$ cat config.mk
export PLATFORM = asap7
export DESIGN_NAME = apu_register_writer
export DESIGN_NICKNAME = d
export VERILOG_FILES = /design/src/rtl/apu_pkg.sv /design/src/rtl/apu_cmd_timeout.sv /design/src/rtl/apu_register_writer.sv
export SDC_FILE = /design/constraint.sdc
export NUM_CORES = 1
export LEC_CHECK = 0
export ABC_AREA = 1
export ABC_CLOCK_PERIOD_IN_PS = 700
export BUFFER_PORTS_ARGS = -buffer_cell BUFx2_ASAP7_75t_R
export CAP_MARGIN = 25
export CORE_ASPECT_RATIO = 0.8
export CORE_MARGIN = 1.5
export CORE_UTILIZATION = 45
export CORNER = TC
export CTS_CLUSTER_SIZE = 28
export DETAILED_ROUTE_END_ITERATION = 6
export GPL_ROUTABILITY_DRIVEN = 0
export MAX_ROUTING_LAYER = M5
export PLACE_DENSITY = 0.64
export SLEW_MARGIN = 30
export SYNTH_ARGS = -nofsm -noshare
export SYNTH_HDL_FRONTEND = slang
export SYNTH_HIERARCHICAL = 1
export SYNTH_MINIMUM_KEEP_SIZE = 0
export SYNTH_SLANG_ARGS = --single-unit
$ cat constraint.sdc
# times in ps, capacitances in fF
create_clock -name clk -period 700 [get_ports clk]
set_clock_uncertainty 10 [all_clocks]
set_input_delay 140 -clock clk [delete_from_list [all_inputs] [get_ports clk]]
set_output_delay 140 -clock clk [all_outputs]
set_load 3 [all_outputs]
$ cat src/rtl/apu_pkg.sv
// ============================================================================
// Module   : apu_pkg
// Purpose  : Shared constants and types for the APU register writer: the
//            highest legal register offset, the status register offset,
//            channel indices and the byte-parser state encoding.
// Revision : 1.0 - initial release
// ============================================================================
`default_nettype none

package apu_pkg;

    // Highest register offset ($4017) the parser accepts as an address byte
    localparam logic [7:0] ADDR_MAX    = 8'h17;
    // Offset of the channel enable / status register ($4015)
    localparam logic [4:0] ADDR_STATUS = 5'h15;

    // Channel indices into reg_change / channel_enable
    localparam int CH_SQ1   = 0;
    localparam int CH_SQ2   = 1;
    localparam int CH_TRI   = 2;
    localparam int CH_NOISE = 3;
    localparam int NUM_CH   = 4;

    typedef enum logic {ST_ADDR, ST_DATA} parse_state_t;

endpackage

`default_nettype wire

$ cat src/rtl/apu_cmd_timeout.sv
// ============================================================================
// Module   : apu_cmd_timeout
// Purpose  : Saturating idle counter used while the parser waits for a data
//            byte. o_expired is high while the count sits at
//            TIMEOUT_CYCLES-1.
// Ports    : clk, rst_n      - clock, asynchronous active-low reset
//            i_clear         - restart the count at zero
//            i_count         - advance the count by one (saturating)
//            o_expired       - count has reached TIMEOUT_CYCLES-1
// Revision : 1.0 - initial release
// ============================================================================
`default_nettype none

module apu_cmd_timeout #(
    parameter int TIMEOUT_CYCLES = 1024
) (
    input  logic clk,
    input  logic rst_n,
    input  logic i_clear,
    input  logic i_count,
    output logic o_expired
);

    localparam int TW = $clog2(TIMEOUT_CYCLES) + 1;
    localparam logic [TW-1:0] LAST = TW'(TIMEOUT_CYCLES - 1);

    logic [TW-1:0] r_timer;

    always_ff @(posedge clk or negedge rst_n) begin
        if (!rst_n) begin
            r_timer <= '0;
        end else if (i_clear) begin
            r_timer <= '0;
        end else if (i_count && (r_timer != {TW{1'b1}})) begin
            // Saturate instead of wrapping so a stale count never re-arms
            r_timer <= r_timer + 1'b1;
        end
    end

    assign o_expired = (r_timer == LAST);

endmodule

`default_nettype wire

$ cat src/rtl/apu_register_writer.sv
// ============================================================================
// Module   : apu_register_writer
// Purpose  : Byte-stream command decoder for the APU register bank. Pairs an
//            address byte with the following data byte, updates the shadow
//            registers $4000-$400F and $4015, and flips a per-channel toggle
//            whenever a channel must reload its parameters.
// Ports    : clk, rst_n       - clock, asynchronous active-low reset
//            rx_data/rx_valid - received byte and its 1-cycle strobe
//            reg_bank         - shadow regs, byte n = $4000+n (n = 0..15)
//            channel_enable   - $4015[4:0]
//            reg_change       - reload toggles [0] sq1 [1] sq2 [2] tri [3] noise
//            write_strobe     - 1-cycle pulse on every accepted write
// Config   : RELOAD_ON_ANY_WRITE_EN - when defined, any write to $4000-$400F
//            flips its channel's toggle, not only register 3.
// Revision : 1.0 - initial release
// ============================================================================
`default_nettype none

module apu_register_writer
    import apu_pkg::*;
#(
    parameter int TIMEOUT_CYCLES = 1024
) (
    input  logic         clk,
    input  logic         rst_n,
    input  logic [7:0]   rx_data,
    input  logic         rx_valid,
    output logic [127:0] reg_bank,
    output logic [4:0]   channel_enable,
    output logic [3:0]   reg_change,
    output logic         write_strobe
);

    parse_state_t r_state;
    parse_state_t w_state_next;
    logic [4:0]   r_addr;
    logic [127:0] r_bank;
    logic [4:0]   r_enable;
    logic [3:0]   r_change;
    logic         r_strobe;

    logic         w_accept_addr;
    logic         w_do_write;
    logic         w_timer_clear;
    logic         w_timer_count;
    logic         w_expired;
    logic [3:0]   w_flip;

    apu_cmd_timeout #(
        .TIMEOUT_CYCLES (TIMEOUT_CYCLES)
    ) u_timeout (
        .clk       (clk),
        .rst_n     (rst_n),
        .i_clear   (w_timer_clear),
        .i_count   (w_timer_count),
        .o_expired (w_expired)
    );

    // ------------------------------------------------------------------
    // Parser FSM
    // ------------------------------------------------------------------
    always_ff @(posedge clk or negedge rst_n) begin
        if (!rst_n) begin
            r_state <= ST_ADDR;
        end else begin
            r_state <= w_state_next;
        end
    end

    always_comb begin
        w_state_next  = r_state;
        w_accept_addr = 1'b0;
        w_do_write    = 1'b0;
        w_timer_clear = 1'b0;
        w_timer_count = 1'b0;
        case (r_state)
            ST_ADDR: begin
                // Out-of-range bytes are dropped here so a desynchronised
                // stream realigns on the next legal address
                if (rx_valid && (rx_data <= ADDR_MAX)) begin
                    w_accept_addr = 1'b1;
                    w_timer_clear = 1'b1;
                    w_state_next  = ST_DATA;
                end
            end
            ST_DATA: begin
                // A byte on the expiry cycle is still taken as data
                if (rx_valid) begin
                    w_do_write   = 1'b1;
                    w_state_next = ST_ADDR;
                end else begin
                    w_timer_count = 1'b1;
                    if (w_expired) begin
                        w_state_next = ST_ADDR;
                    end
                end
            end
            default: begin
                w_state_next = ST_ADDR;
            end
        endcase
    end

    // ------------------------------------------------------------------
    // Reload toggle decode
    // ------------------------------------------------------------------
    always_comb begin
        w_flip = '0;
        if (w_do_write) begin
            if (!r_addr[4]) begin
`ifdef RELOAD_ON_ANY_WRITE_EN
                w_flip[r_addr[3:2]] = 1'b1;
`else
                // Register 3 of a channel carries the length/reload trigger
                if (r_addr[1:0] == 2'b11) begin
                    w_flip[r_addr[3:2]] = 1'b1;
                end
`endif
            end else if (r_addr == ADDR_STATUS) begin
                // Only an enabled channel being switched off needs a reload
                for (int c = 0; c < NUM_CH; c++) begin
                    w_flip[c] = r_enable[c] & ~rx_data[c];
                end
            end
        end
    end

    // ------------------------------------------------------------------
    // Address latch and register bank
    // ------------------------------------------------------------------
    always_ff @(posedge clk or negedge rst_n) begin
        if (!rst_n) begin
            r_addr   <= '0;
            r_bank   <= '0;
            r_enable <= '0;
            r_change <= '0;
            r_strobe <= 1'b0;
        end else begin
            r_strobe <= w_do_write;
            r_change <= r_change ^ w_flip;
            if (w_accept_addr) begin
                r_addr <= rx_data[4:0];
            end
            if (w_do_write) begin
                if (!r_addr[4]) begin
                    r_bank[{r_addr[3:0], 3'b000} +: 8] <= rx_data;
                end else if (r_addr == ADDR_STATUS) begin
                    r_enable <= rx_data[4:0];
                end
                // $4010-$4014, $4016, $4017 are accepted but have no storage
            end
        end
    end

    assign reg_bank       = r_bank;
    assign channel_enable = r_enable;
    assign reg_change     = r_change;
    assign write_strobe   = r_strobe;

endmodule

`default_nettype wire

---- Yosys cells after proc, flatten, opt, wreduce, memory -nomap -nowiden ----
Index checks and enable logic that the tools add are counted.
cells by class
  $add $sub $neg .......................... 2
  order comparisons ....................... 3
  eq/ne operators ......................... 4
  shift operators ......................... 2
  muxes and demuxes ....................... 18
  bitwise operators ....................... 11
  reduce and logical (&&, ||, !) cells .... 6
operator list
  kind                                                                                  count
  128-bit bitwise mux                                                                   1
  8-bit by 9-bit variable shift with 128-bit output (first input constant)              1
  8-bit by 9-bit indexed part select with 128-bit output                                1
  11-bit two-way mux                                                                    2
  4-bit two-way mux                                                                     4
  11-bit by 1-bit adder with 11-bit output (second input constant)                      1
  11-bit by 10-bit == test with 1-bit output (second input constant)                    1
  11-bit != test (second input constant)                                                1
  1-bit two-way mux                                                                     9
  7-bit negator with 9-bit output                                                       1
  8-bit by 5-bit less-or-equal comparator with 1-bit output (second input constant)     1
  1-bit inverter                                                                        6
  5-bit == test (second input constant)                                                 1
  1-bit AND                                                                             4
  4-bit XOR                                                                             1
  1-bit logical AND                                                                     3
  2-bit by 3-bit < comparator with 1-bit output (second input constant)                 1
  3-bit AND reduction                                                                   1
  1-bit demux with 2-bit select                                                         1
  2-bit == test (second input constant)                                                 1
  2-bit by 1-bit greater-or-equal comparator with 1-bit output (second input constant)  1
  1-bit case mux with 2 select lines                                                    1
  2-bit AND reduction                                                                   1
  2-bit nonzero test                                                                    1
storage, ports and cells
  bits in registers ....................... 155
  input port bits ......................... 11
  output and inout port bits .............. 138
  word-level logic and storage cells ...... 53

---- Depth between registers and ports, before layout ----
Gate-level depths: netlist of the first run.
  word-level depth ........................ 8
  depth in mapped cells ................... 9
  depth with buffers taken out ............ 8

---- Modules after synthesis ----
Netlist of the first run, hierarchy kept.
modules (own cells, without submodules)
  module               times used  cells an instance  area each (um^2)  seq. area each (um^2)
  apu_register_writer  1           751                105.224           54.588
  apu_cmd_timeout      1           86                 11.635            4.170

---- Worst setup path after synthesis of the first run ----
Ideal clock, no wire load.
  path kind ............................... input port to flip-flop
  start ................................... input port rx_data[3]
  end ..................................... register u_timeout.r_timer[2]
  library setup time ...................... 28.2 ps
  arrival ................................. 389.6 ps
  required time ........................... 661.8 ps
  path slack .............................. 272.2 ps
  cell stages on the path ................. 8
  buffers on the path ..................... 3
  cells stage by stage .................... BUFx2 AOI211x1 BUFx2 BUFx2 INVx1 AND3x1 OAI21x1 OAI21x1
on the way
  longest elaborated chain between the ends .. 5
  elaborated cells on any way between the ends .. 6
  those cells by class .................... 1 x order compare; 3 x mux; 2 x reduce/logical
RTL lines
  element                                                        RTL line                   RTL
  start: declaration                                             apu_register_writer.sv:26  input logic [7:0] rx_data,
  8-bit by 5-bit less-or-equal comparator with 1-bit output (*)  apu_register_writer.sv:80  if (rx_valid && (rx_data <= ADDR_MAX)) begin
  1-bit logical AND (*)                                          apu_register_writer.sv:80
  1-bit two-way mux (*) (2 in a row)                             -
  net w_accept_addr                                              apu_register_writer.sv:42  logic w_accept_addr;
  11-bit two-way mux or 2-bit nonzero test (tied branches)       -
  end signal: assignment                                         apu_cmd_timeout.sv:36      r_timer <= r_timer + 1'b1;
  end: declaration                                               apu_cmd_timeout.sv:27      logic [TW-1:0] r_timer;
The timed path passes the listed nets; every way through them passes the cells marked *.
A chain may end at the register's enable or synchronous reset.

---- Worst setup path after layout of the first run ----
  start ................................... register r_addr[3]
  end ..................................... register r_bank[55], in the netlist reg_bank[55]
on the way
  longest elaborated chain between the ends .. 3
  elaborated cells on any way between the ends .. 4
  those cells by class .................... 1 x add/sub; 2 x shift; 1 x mux
RTL lines
  element                                                                                                                      RTL line                    RTL
  start: declaration                                                                                                           apu_register_writer.sv:36   logic [4:0] r_addr;
  start signal: assignment                                                                                                     apu_register_writer.sv:142  r_addr <= rx_data[4:0];
  7-bit negator with 9-bit output (*)                                                                                          apu_register_writer.sv:146  r_bank[{r_addr[3:0], 3'b000} +: 8] <= rx_data;
  8-bit by 9-bit indexed part select with 128-bit output or 8-bit by 9-bit variable shift with 128-bit output (tied branches)  apu_register_writer.sv:146
  128-bit bitwise mux (*)                                                                                                      apu_register_writer.sv:146
  end signal: indexed assignment                                                                                               apu_register_writer.sv:146
  end: declaration                                                                                                             apu_register_writer.sv:37   logic [127:0] r_bank;
Mark *: on every way between the ends. The rest lies on a longest branch, timed or not.

==> results of run 1 <==
-- area by class of cell --
cell class	count	area, um^2
clock buffer	18	3.54
clock inverter	12	1.34
fill	1438	112
inverter	195	8.79
multi-input combinational	458	46.6
sequential	155	58.8
tap	104	3.03
tie	155	6.78
timing repair buffer	151	11.5
-- cell usage in the layout, fill, tap and decap left out, drive strengths merged --
cell / n
AND2: 6
AND3: 11
AND4: 2
AO21: 78
AO22: 4
AOI21: 22
AOI211: 2
BUF: 169
CKINVDC: 1
DFFASRHQN: 155
INV: 206
NAND2: 94
NAND3: 13
NOR2: 128
NOR3: 14
OA21: 16
OAI21: 47
OAI22: 3
OR3: 13
TIEHI: 155
XOR2: 5
-- kinds of logic after synthesis --
kind of cell	count (synthesis)	share of synthesized area, %
buffers and inverters	222	9.78
xor gates and xnor gates	5	0.699
AOI/OAI and AO/OA	172	15.4
DFF	155	50.3
other	2	0.0749
and+or+nand+nor	281	23.8
-- how the worst min path moves through the flow --
stage	startpoint	to	slack (ps)	cells past startpoint
detailed placement	reg_bank[45]	reg_bank[45]	47	1
CTS	reg_bank[45]	reg_bank[45]	46	1
global route	reg_bank[45]	reg_bank[45]	46	1
global placement	reg_bank[41]	reg_bank[41]	46	1
floorplan	reg_bank[36]	reg_bank[36]	44	1
finish	reg_bank[47]	reg_bank[47]	46	1
-- per-stage QoR --
stage / power [mW] / worst slack (ps) / hold slack [ps]
CTS: 0.678 / 272 / 46.4
global placement: 0.455 / 268 / 46.3
global route: 0.697 / 253 / 46.5
finish: 0.675 / 270 / 45.5
detailed placement: 0.456 / 265 / 46.8
floorplan: 0.403 / 272 / 44.1
-- layer usage --
layer | global-route usage, % | routed length [um] | share of wire (%)
M3 | 15.3 | 1130 | 43
M6 | - | 0 | 0
M7 | - | 0 | 0
M4 | 3.42 | 281 | 11
M5 | 1.86 | 81 | 3.1
M2 | 22.9 | 1130 | 43
-- cell usage after synthesis (all sizes together) (6+ instances only) --
cell type  instances
NOR2             128
DFFASRHQN        155
OAI21             47
NOR3              14
AND2               6
OA21              16
NAND2             94
NAND3             13
AND3              11
AO21              78
OR3               13
INV              195
AOI21             22
BUF               27
-- state kept, by name (all words and copies together), names as in the netlist --
name	cells
reg_bank	128
u_timeout/r_timer	11
channel_enable	5
r_addr	5
reg_change	4
r_state	1
write_strobe	1
-- power by group --
group | switching (mW) | internal, mW | leakage, nW
combinational | 0.128 | 0.0644 | 73.7
sequential | 0.0272 | 0.231 | 24.9
clock | 0.110 | 0.114 | 6.64
-- worst max-delay path: cells and delay by family (launching register included) --
| family | cells | cell delay [ps] |
|---|---|---|
| AO/OA/AOI/OAI | 1 | 19 |
| buffers and inverters | 1 | 50 |
| AND/OR/NAND/NOR | 4 | 208 |
| flip-flops | 1 | 109 |
==> summary.md, run 1 <==
| Metric | Value |
|---|---|
| Most used DFF post-synth | DFFASRHQNx1 |
| Die width | 21.0 um |
| DR iter-0 viols | 153 |
| Final net count | 1144 |
| Status | completed |
| Post-Syn Instances | 837 |
| Core area | 252 um^2 |
| Gr ovfl total | 0 |
| Worst hold path class | reg2reg |
| WS Path Type | reg2reg |
| Largest cells by area after synthesis | DFFASRHQNx1, NOR2x1, INVx1 |
| First-pass GRT wire length | 3970 um |
| Peak Freq | 2.33 GHz |
| CP max stage cell | DFFASRHQNx1 |
| RSZ-0062 raised after global routing | false |
| Most common cell on crit path | NAND2x1 |
| Root buffer cell | BUFx4 |
| CP endpoint | reg_bank[55] |
| Min Tclk post-route | 430 ps |
| Vias in the first global route | 7022 |
| # port buffers | 148 |
| Syn Std Cell Area | 117 um^2 |
| Die ar. | 366 um^2 |
| Worst-path cell chain | NAND2x1, INVx1, NAND2x1, NAND3x2, NOR2x1, OAI21x1 |
| VDD IR max | 1620 uV |
| Share of cells above drive strength 1 | 21.7% |
| Synth top area share | 50.3% |
| Average vias per placed instance | 6.33 |
| Area leader, netlist | DFFASRHQNx1 |
| Hold bufs inserted after CTS | 0 |
| Worst setup EP type | flop |
| Crit path max fanout | 18 |
| Worst EP required | 757 ps |
| R2R depth | 6 |
| DRC Markers | 0 |
| First-pass DRT Iterations | 4 |
| CP startpoint kind | flop |
| Crit share post-route | 61.4% |
| Post-cts sizing count | 0 |
| CTS tree | done |
| Sequential fraction of the synthesis area | 50.3% |
| Max-cap violations | 0 |
| Chip height | 17.4 um |
| Clock buffer count from CTS | 17 |
| Seq cells post-synth | 155 |
| Syn. warnings | 33 |
| Area growth syn-to-layout | 20.1% |
| Synthesized area per cell | 0.140 um^2 |
| Final Hold Fails | 0 |
| Routed len/inst | 2.10 um |
| Ant. Diodes | 0 |
| Initial Util | 46.3% |
| Clk sink count | 155 |
| Reg-to-Reg Start | r_addr[3] |
| Placed Area | 135 um^2 |
| R2R Path End | reg_bank[55] |
| Largest net degree at the start of global routing | 88 |
| Crit path launch | r_addr[3] |
| Worst-skew pair later-pin latency | 85 ps |
| Max Root-Sink Buffers | 2 |
| Async SR Flop Fraction | 100% |
| R2r setup slk | 270 ps |
| Buffer count from post-CTS setup fixing | 0 |
| Final-report setup violation count | 0 |
| GR Util All Layers | 11.4% |
| Final Max Slew Viols | 0 |
| Routed Antenna Nets | 0 |
| Fin util | 55.6% |
| Largest stage delay, worst path | 109 ps |
| Row count | 52 |
| I/O pins | 149 |
| Placed cells | 1217 |
| Worst slew pin tran | 214 ps |
| Setup TNS | 0 ps |
| Pwr/cell area | 4810 nW/um^2 |
| Yosys cell types | 31 |
| Static leakage | 105 nW |
| H-tree levels | 4 |
| Final cell count without fillers | 1248 |
| Critical Path AT | 486 ps |
| Fin area | 140 um^2 |
| Detailed Place HPWL | 1960 um |
| Worst-path clk slew | 18 ps |
| Max transition margin | 33.2% |
| DR vias | 7895 |
| Final WL | 2630 um |
No activity file was read; power rests on OpenSTA's default activity.
==> run 2: changes to the inputs <==
--- a/config.mk
+++ b/config.mk
@@ -5,8 +5,8 @@
 export SDC_FILE = /design/constraint.sdc
 export NUM_CORES = 1
 export LEC_CHECK = 0
-export ABC_AREA = 1
-export ABC_CLOCK_PERIOD_IN_PS = 700
+export ABC_AREA = 0
+export ABC_CLOCK_PERIOD_IN_PS = 360
 export BUFFER_PORTS_ARGS = -buffer_cell BUFx2_ASAP7_75t_R
 export CAP_MARGIN = 25
 export CORE_ASPECT_RATIO = 0.8
@@ -17,7 +17,7 @@
 export DETAILED_ROUTE_END_ITERATION = 6
 export GPL_ROUTABILITY_DRIVEN = 0
 export MAX_ROUTING_LAYER = M5
-export PLACE_DENSITY = 0.64
+export PLACE_DENSITY = 0.67
 export SLEW_MARGIN = 30
 export SYNTH_ARGS = -nofsm -noshare
 export SYNTH_HDL_FRONTEND = slang
==> constraint.sdc (replaced) <==
# times in ps, capacitances in fF
create_clock -name clk -period 360 [get_ports clk]
set_clock_uncertainty 10 [all_clocks]
set_input_delay 72 -clock clk [delete_from_list [all_inputs] [get_ports clk]]
set_output_delay 72 -clock clk [all_outputs]
set_load 3 [all_outputs]
==> summary.md, run 2 <==
| Metric | Value |
|---|---|
| Area growth syn-to-layout | 20.9% (was 20.1%) |
| Crit path max fanout | 26 (was 18) |
| Area leader, netlist | DFFASRHQNx1 (unchanged) |
| Largest net degree at the start of global routing | 46 (was 88) |
| Buf+Inv Stages, Crit Path | 1 (unchanged) |
| List of most frequent post-synthesis cells | INVx1, DFFASRHQNx1, AO21x1 (was INVx1, DFFASRHQNx1, NOR2x1) |
| Filler cells | 1326 (was 1438) |
| WS Path Type | reg2reg (unchanged) |
| Die width | 20.4 um (was 21.0 um) |
| Routed len/inst | 2.27 um (was 2.10 um) |
| Static leakage | 101 nW (was 105 nW) |
| Core area | 234 um^2 (was 252 um^2) |
| H-tree levels | 4 (unchanged) |
| Synthesized area per cell | 0.142 um^2 (was 0.140 um^2) |
| Delay-heaviest family, CP | simple AND/OR/NAND/NOR gates (unchanged) |
| Worst hold path class | in2async (was reg2reg) |
| Worst slew pin tran | 117 ps (was 214 ps) |
| Synth top area share | 54.2% (was 50.3%) |
| Largest cells by area after synthesis | DFFASRHQNx1, AO21x1, INVx1 (was DFFASRHQNx1, NOR2x1, INVx1) |
| Row count | 50 (was 52) |
| First-pass GRT wire length | 4000 um (was 3970 um) |
| Average vias per placed instance | 6.97 (was 6.33) |
| DR iter-0 viols | 267 (was 153) |
| Worst-path cell chain | OR2x2, OR3x1, BUFx3, NOR2x1, OA21x2 (was NAND2x1, INVx1, NAND2x1, NAND3x2, NOR2x1, OAI21x1) |
| Async SR Flop Fraction | 100% (unchanged) |
| Final net count | 1064 (was 1144) |
| Final Hold Fails | 0 (unchanged) |
| Sequential fraction of the synthesis area | 54.2% (was 50.3%) |
| Syn Std Cell Area | 108 um^2 (was 117 um^2) |
| Crit share post-route | 90.1% (was 61.4%) |
| Worst-path clk slew | 17 ps (was 18 ps) |
| Share of cells above drive strength 1 | 27.0% (was 21.7%) |
| Buffer count from post-CTS setup fixing | 0 (unchanged) |
| CP max stage cell | DFFASRHQNx1 (unchanged) |
| Largest register FFs | 128 (unchanged) |
| M2 Routed Length | 1080 um (was 1130 um) |
| Final WL | 2650 um (was 2630 um) |
| I/O pins | 149 (unchanged) |
| Critical Path AT | 380 ps (was 486 ps) |
| Detailed Place HPWL | 1880 um (was 1960 um) |
| CTS tree | done (unchanged) |
| Routed Antenna Nets | 0 (unchanged) |
| VDD IR max | 3780 uV (was 1620 uV) |
| Most used DFF post-synth | DFFASRHQNx1 (unchanged) |
| Most common cell in the netlist | INVx1 (unchanged) |
| Min Tclk post-route | 324 ps (was 430 ps) |
| Multi-input combinational cell area | 37.9 um^2 (was 46.6 um^2) |
| Yosys cell types | 34 (was 31) |
| DR vias | 8123 (was 7895) |
| Seq. cell area | 58.8 um^2 (unchanged) |
| Worst EP required | 415 ps (was 757 ps) |
| Worst-skew pair later-pin latency | 85 ps (about the same) |
| Die ar. | 344 um^2 (was 366 um^2) |
| Post-Syn Instances | 762 (was 837) |
| Routed length on M3 | 1170 um (was 1130 um) |
| Initial Util | 46.3% (about the same) |
| Root buffer cell | BUFx4 (unchanged) |
| DRC Markers | 0 (unchanged) |
| GR Util All Layers | 12.1% (was 11.4%) |
| Pwr/cell area | 9550 nW/um^2 (was 4810 nW/um^2) |
| Most common cell after layout, fill and taps aside | INVx1 (unchanged) |
| Peak Freq | 3.08 GHz (was 2.33 GHz) |
| Setup TNS | 0 ps (unchanged) |
| Fin util | 56.0% (was 55.6%) |
| Status | completed (unchanged) |
| Vias in the first global route | 7085 (was 7022) |
| First-pass DRT Iterations | 4 (unchanged) |
| Gr ovfl total | 0 (unchanged) |
| Largest stage delay, worst path | 92 ps (was 109 ps) |
| Syn. warnings | 33 (unchanged) |
| CP startpoint kind | flop (unchanged) |
| Post-cts sizing count | 0 (unchanged) |
| Max transition margin | 63.5% (was 33.2%) |
| Max-cap violations | 0 (unchanged) |
| # port buffers | 148 (unchanged) |
| Most frequent cells in the layout | INVx1, DFFASRHQNx1, TIEHIx1, BUFx2, AO21x1 (was INVx1, DFFASRHQNx1, TIEHIx1, BUFx2, NOR2x1) |
| Clk sink count | 155 (unchanged) |
| Clock buffer count from CTS | 17 (unchanged) |
| M4 WL post-DR | 309 um (was 281 um) |
| Final-report setup violation count | 0 (unchanged) |
| RSZ-0062 raised after global routing | false (unchanged) |
| Seq cells post-synth | 155 (unchanged) |
| Worst setup EP type | flop (unchanged) |
| Chip height | 16.9 um (was 17.4 um) |
| Final Max Slew Viols | 0 (unchanged) |
| Ant. Diodes | 0 (unchanged) |
| Max Root-Sink Buffers | 2 (unchanged) |
[run 2: cell types whose count changed after synthesis, sizes merged, moves of 18 or more]
cell,change
OR4,+26
AOI21,-18
NOR2,-98
NAND2,-73
INV,-33
AO21,+19
OAI21,-36
BUF,+23
AND3,+28
AND4,+46
OA21,+29
OR3,+24
[run 2: through the flow]
step	instances	setup slack [ps]	power, mW	instance area (um^2)	hold WS (ps)
finish	1166	35.6	1.25	131	4.26
global route	1166	32.5	1.29	131	0.970
CTS	1166	44.8	1.26	131	4.08
detailed placement	1133	47.8	0.827	126	46.9
global placement	1133	49.2	0.824	126	46.9
floorplan	915	62.0	0.731	115	40.8
[run 2: what timing repair did]
action                                  CTS  global route
endpoints found under the setup margin    0             0
hold buffers                              1             0
endpoints found under the hold margin    32             0
[run 2: where the power goes]
group          leakage [nW]  total (mW)  switching (mW)  internal (mW)
Clock                  6.69       0.435           0.211          0.224
Sequential             24.0       0.472          0.0381          0.434
Combinational          70.3       0.346           0.221          0.125
Total                   101        1.25           0.470          0.782
[run 2: layout make-up]
type	instances	area share, %
clock buffers	19	2.76
clock inverters	13	0.879
inverters	162	5.46
multi-input cells	393	28.9
flip-flops and latches	155	44.8
well taps	100	2.22
tie cells	155	5.17
repair buffers	169	9.78
[run 2: worst paths after layout]
check                                   start            end  slack (ps)  cells past startpoint
worst max-delay path                r_addr[2]  reg_bank[114]          36                      5
worst min-delay path                    rst_n   reg_bank[87]           4                      2
worst max register to register      r_addr[2]  reg_bank[114]          36                      5
worst min register to register  reg_bank[117]  reg_bank[117]          46                      1
max in group asynchronous               rst_n  reg_bank[107]         224                      3
min in group clk                     rx_valid   write_strobe           6                      2
[run 2: cell families (layout without fill, tap and decap cells)]
kind of cell	Yosys count	count (layout)	synth area share, %
compound gates	166	166	15.2
xor+xnor	1	1	0.148
buf+inv	212	363	10.8
flops	155	155	54.2
other cells	2	155	0.0807
simple gates	226	226	19.6
[run 2: per-layer routing]
metal,GRT usage [%],part of all wire [%],up-vias
M1,-,-,2932
M2,24.1,41,4478
M3,16.5,44,623
M4,2.64,12,90
M5,2.60,3.4,0
M6,-,0,0
M7,-,0,-
[run 2: worst register-to-register path: cells and delay by family, from the launching register on]
kind	cells	stage delay [ps]
DFF	1	92
and+or+nand+nor	3	130
AOI/OAI and AO/OA	1	36
buffers and inverters	1	37
==> run 3: changes to the inputs <==
--- a/config.mk
+++ b/config.mk
@@ -7,7 +7,6 @@
 export LEC_CHECK = 0
 export ABC_AREA = 0
 export ABC_CLOCK_PERIOD_IN_PS = 360
-export BUFFER_PORTS_ARGS = -buffer_cell BUFx2_ASAP7_75t_R
 export CAP_MARGIN = 25
 export CORE_ASPECT_RATIO = 0.8
 export CORE_MARGIN = 1.5
@@ -15,9 +14,10 @@
 export CORNER = TC
 export CTS_CLUSTER_SIZE = 28
 export DETAILED_ROUTE_END_ITERATION = 6
+export DONT_BUFFER_PORTS = 1
 export GPL_ROUTABILITY_DRIVEN = 0
 export MAX_ROUTING_LAYER = M5
-export PLACE_DENSITY = 0.67
+export PLACE_DENSITY = 0.61
 export SLEW_MARGIN = 30
 export SYNTH_ARGS = -nofsm -noshare
 export SYNTH_HDL_FRONTEND = slang
==> summary.md, run 3 (synthesized netlist as in run 2, its figures left out) <==
| Metric | Value |
|---|---|
| WS Path Type | reg2reg (unchanged) |
| Filler cells | 1288 (was 1326) |
| DRC Markers | 0 (unchanged) |
| Largest register FFs | 128 (unchanged) |
| First-pass DRT Iterations | 4 (unchanged) |
| Die width | 20.4 um (unchanged) |
| RSZ-0062 raised after global routing | false (unchanged) |
| Area growth syn-to-layout | 12.8% (was 20.9%) |
| Routed Antenna Nets | 0 (unchanged) |
| Row count | 50 (unchanged) |
| Worst-path cell chain | INVx2, AND4x1, BUFx3, NAND2x1, AO21x2 (was OR2x2, OR3x1, BUFx3, NOR2x1, OA21x2) |
| Pwr/cell area | 9870 nW/um^2 (was 9550 nW/um^2) |
| Worst setup EP type | flop (unchanged) |
| Die ar. | 344 um^2 (unchanged) |
| Buffer count from post-CTS setup fixing | 0 (unchanged) |
| Vias in the first global route | 6389 (was 7085) |
| Detailed Place HPWL | 1700 um (was 1880 um) |
| Worst-skew pair later-pin latency | 85 ps (about the same) |
| GR Util All Layers | 12.2% (was 12.1%) |
| Root buffer cell | BUFx4 (unchanged) |
| Hold bufs inserted after CTS | 12 (was 1) |
| Average vias per placed instance | 7.26 (was 6.97) |
| I/O pins | 149 (unchanged) |
| Max-cap violations | 0 (unchanged) |
| DP Worst Slack | 48.7 ps (was 47.8 ps) |
| Final Hold Fails | 0 (unchanged) |
| Share of cells above drive strength 1 | 16.3% (was 27.0%) |
| Final WS setup | 37.6 ps (was 35.6 ps) |
| Static leakage | 85.0 nW (was 101 nW) |
| DR vias | 7473 (was 8123) |
| Final-report setup violation count | 0 (unchanged) |
| Most common cell after layout, fill and taps aside | INVx1 (unchanged) |
| Most frequent cells in the layout | INVx1, DFFASRHQNx1, TIEHIx1, AO21x1, AND4x1 (was INVx1, DFFASRHQNx1, TIEHIx1, BUFx2, AO21x1) |
| First-pass GRT wire length | 3910 um (was 4000 um) |
| Max transition margin | 56.8% (was 63.5%) |
| Final net count | 927 (was 1064) |
| Worst hold path class | in2reg (was in2async) |
| Crit path max fanout | 38 (was 26) |
| Core area | 234 um^2 (unchanged) |
| Final WL | 2710 um (was 2650 um) |
| CP max stage cell | DFFASRHQNx1 (unchanged) |
| CP startpoint kind | flop (unchanged) |
| Clock buffer count from CTS | 17 (unchanged) |
| Worst EP required | 415 ps (about the same) |
| Routed len/inst | 2.63 um (was 2.27 um) |
| Worst slew pin tran | 138 ps (was 117 ps) |
| Largest net degree at the start of global routing | 156 (was 46) |
| Status | completed (unchanged) |
| Ant. Diodes | 0 (unchanged) |
| Peak Freq | 3.10 GHz (was 3.08 GHz) |
| Min Tclk post-route | 322 ps (was 324 ps) |
| Critical Path AT | 377 ps (was 380 ps) |
| Max Root-Sink Buffers | 2 (unchanged) |
| Chip height | 16.9 um (unchanged) |
| Clk sink count | 155 (unchanged) |
| Final Max Slew Viols | 0 (unchanged) |
| CTS tree | done (unchanged) |
| DR iter-0 viols | 253 (was 267) |
| Largest stage delay, worst path | 88 ps (was 92 ps) |
| H-tree levels | 4 (unchanged) |
| Crit share post-route | 89.6% (was 90.1%) |
| Setup TNS | 0 ps (unchanged) |
| Gr ovfl total | 0 (unchanged) |
| Initial Util | 46.3% (unchanged) |
| VDD IR max | 3180 uV (was 3780 uV) |
| Worst-path clk slew | 17 ps (about the same) |
| # port buffers | 0 (was 148) |
-- run 3: changes by cell type in the layout (fill, tap and decap cells not counted), sizes merged --
cell / change
CKINVDC: +3
INV: -2
BUF: -138
-- run 3: area by class of cell --
class / count / area, um^2 / share of cell area [%]
Clock buffer: 18 / 3.44 / 2.81
Clock inverter: 14 / 2.01 / 1.65
Inverter: 162 / 7.16 / 5.85
Multi-Input combinational cell: 393 / 37.9 / 31.0
Sequential cell: 155 / 58.8 / 48.1
Tap cell: 100 / 2.92 / 2.38
Tie cell: 155 / 6.78 / 5.54
Timing Repair Buffer: 32 / 3.34 / 2.73
-- run 3: path summary, 6_finish.rpt --
kind,depth (start not counted),from,to,slack (ps)
worst min-delay path,2,rx_data[2],reg_bank[98],5
min in group asynchronous,3,rst_n,reg_bank[58],11
max in group asynchronous,3,rst_n,reg_bank[50],265
worst max register to register,5,r_state,reg_bank[79],38
worst max-delay path,5,r_state,reg_bank[79],38
worst min register to register,1,reg_bank[116],reg_bank[116],47
-- run 3: power breakdown --
part           total, mW  internal (mW)  switching [mW]  leakage, nW
logic              0.292         0.0859           0.206         54.2
registers          0.472          0.434          0.0380         24.0
clock network      0.443          0.219           0.224         6.79
-- run 3: per-stage QoR --
| step | hold slack (ps) | power [mW] | instances | utilization [%] | area (um^2) |
|---|---|---|---|---|---|
| floorplan | 40.8 | 0.731 | 915 | - | 115 |
| global placement | 45.0 | 0.748 | 977 | 48.9 | 115 |
| finish | 5.27 | 1.21 | 1029 | 52.3 | 122 |
| global route | 0.0426 | 1.25 | 1029 | 52.3 | 122 |
| detailed placement | 45.0 | 0.749 | 977 | 48.9 | 115 |
| CTS | 1.26 | 1.21 | 1021 | 51.7 | 121 |
-- run 3: routing by layer --
layer	vias to the layer above	wire length, um	GRT usage (%)
M3	527	1210	16.8
M2	4192	1080	22.9
M7	-	0	-
M1	2658	-	-
M6	0	0	-
M5	0	109	3.10
M4	96	319	3.61
-- run 3: critical path, delay by kind of cell, from the launching register on --
kind | cells | cell delay, ps
buffers and inverters | 2 | 73
AND/OR/NAND/NOR | 2 | 84
AO/OA/AOI/OAI | 1 | 34
flip-flops | 1 | 88
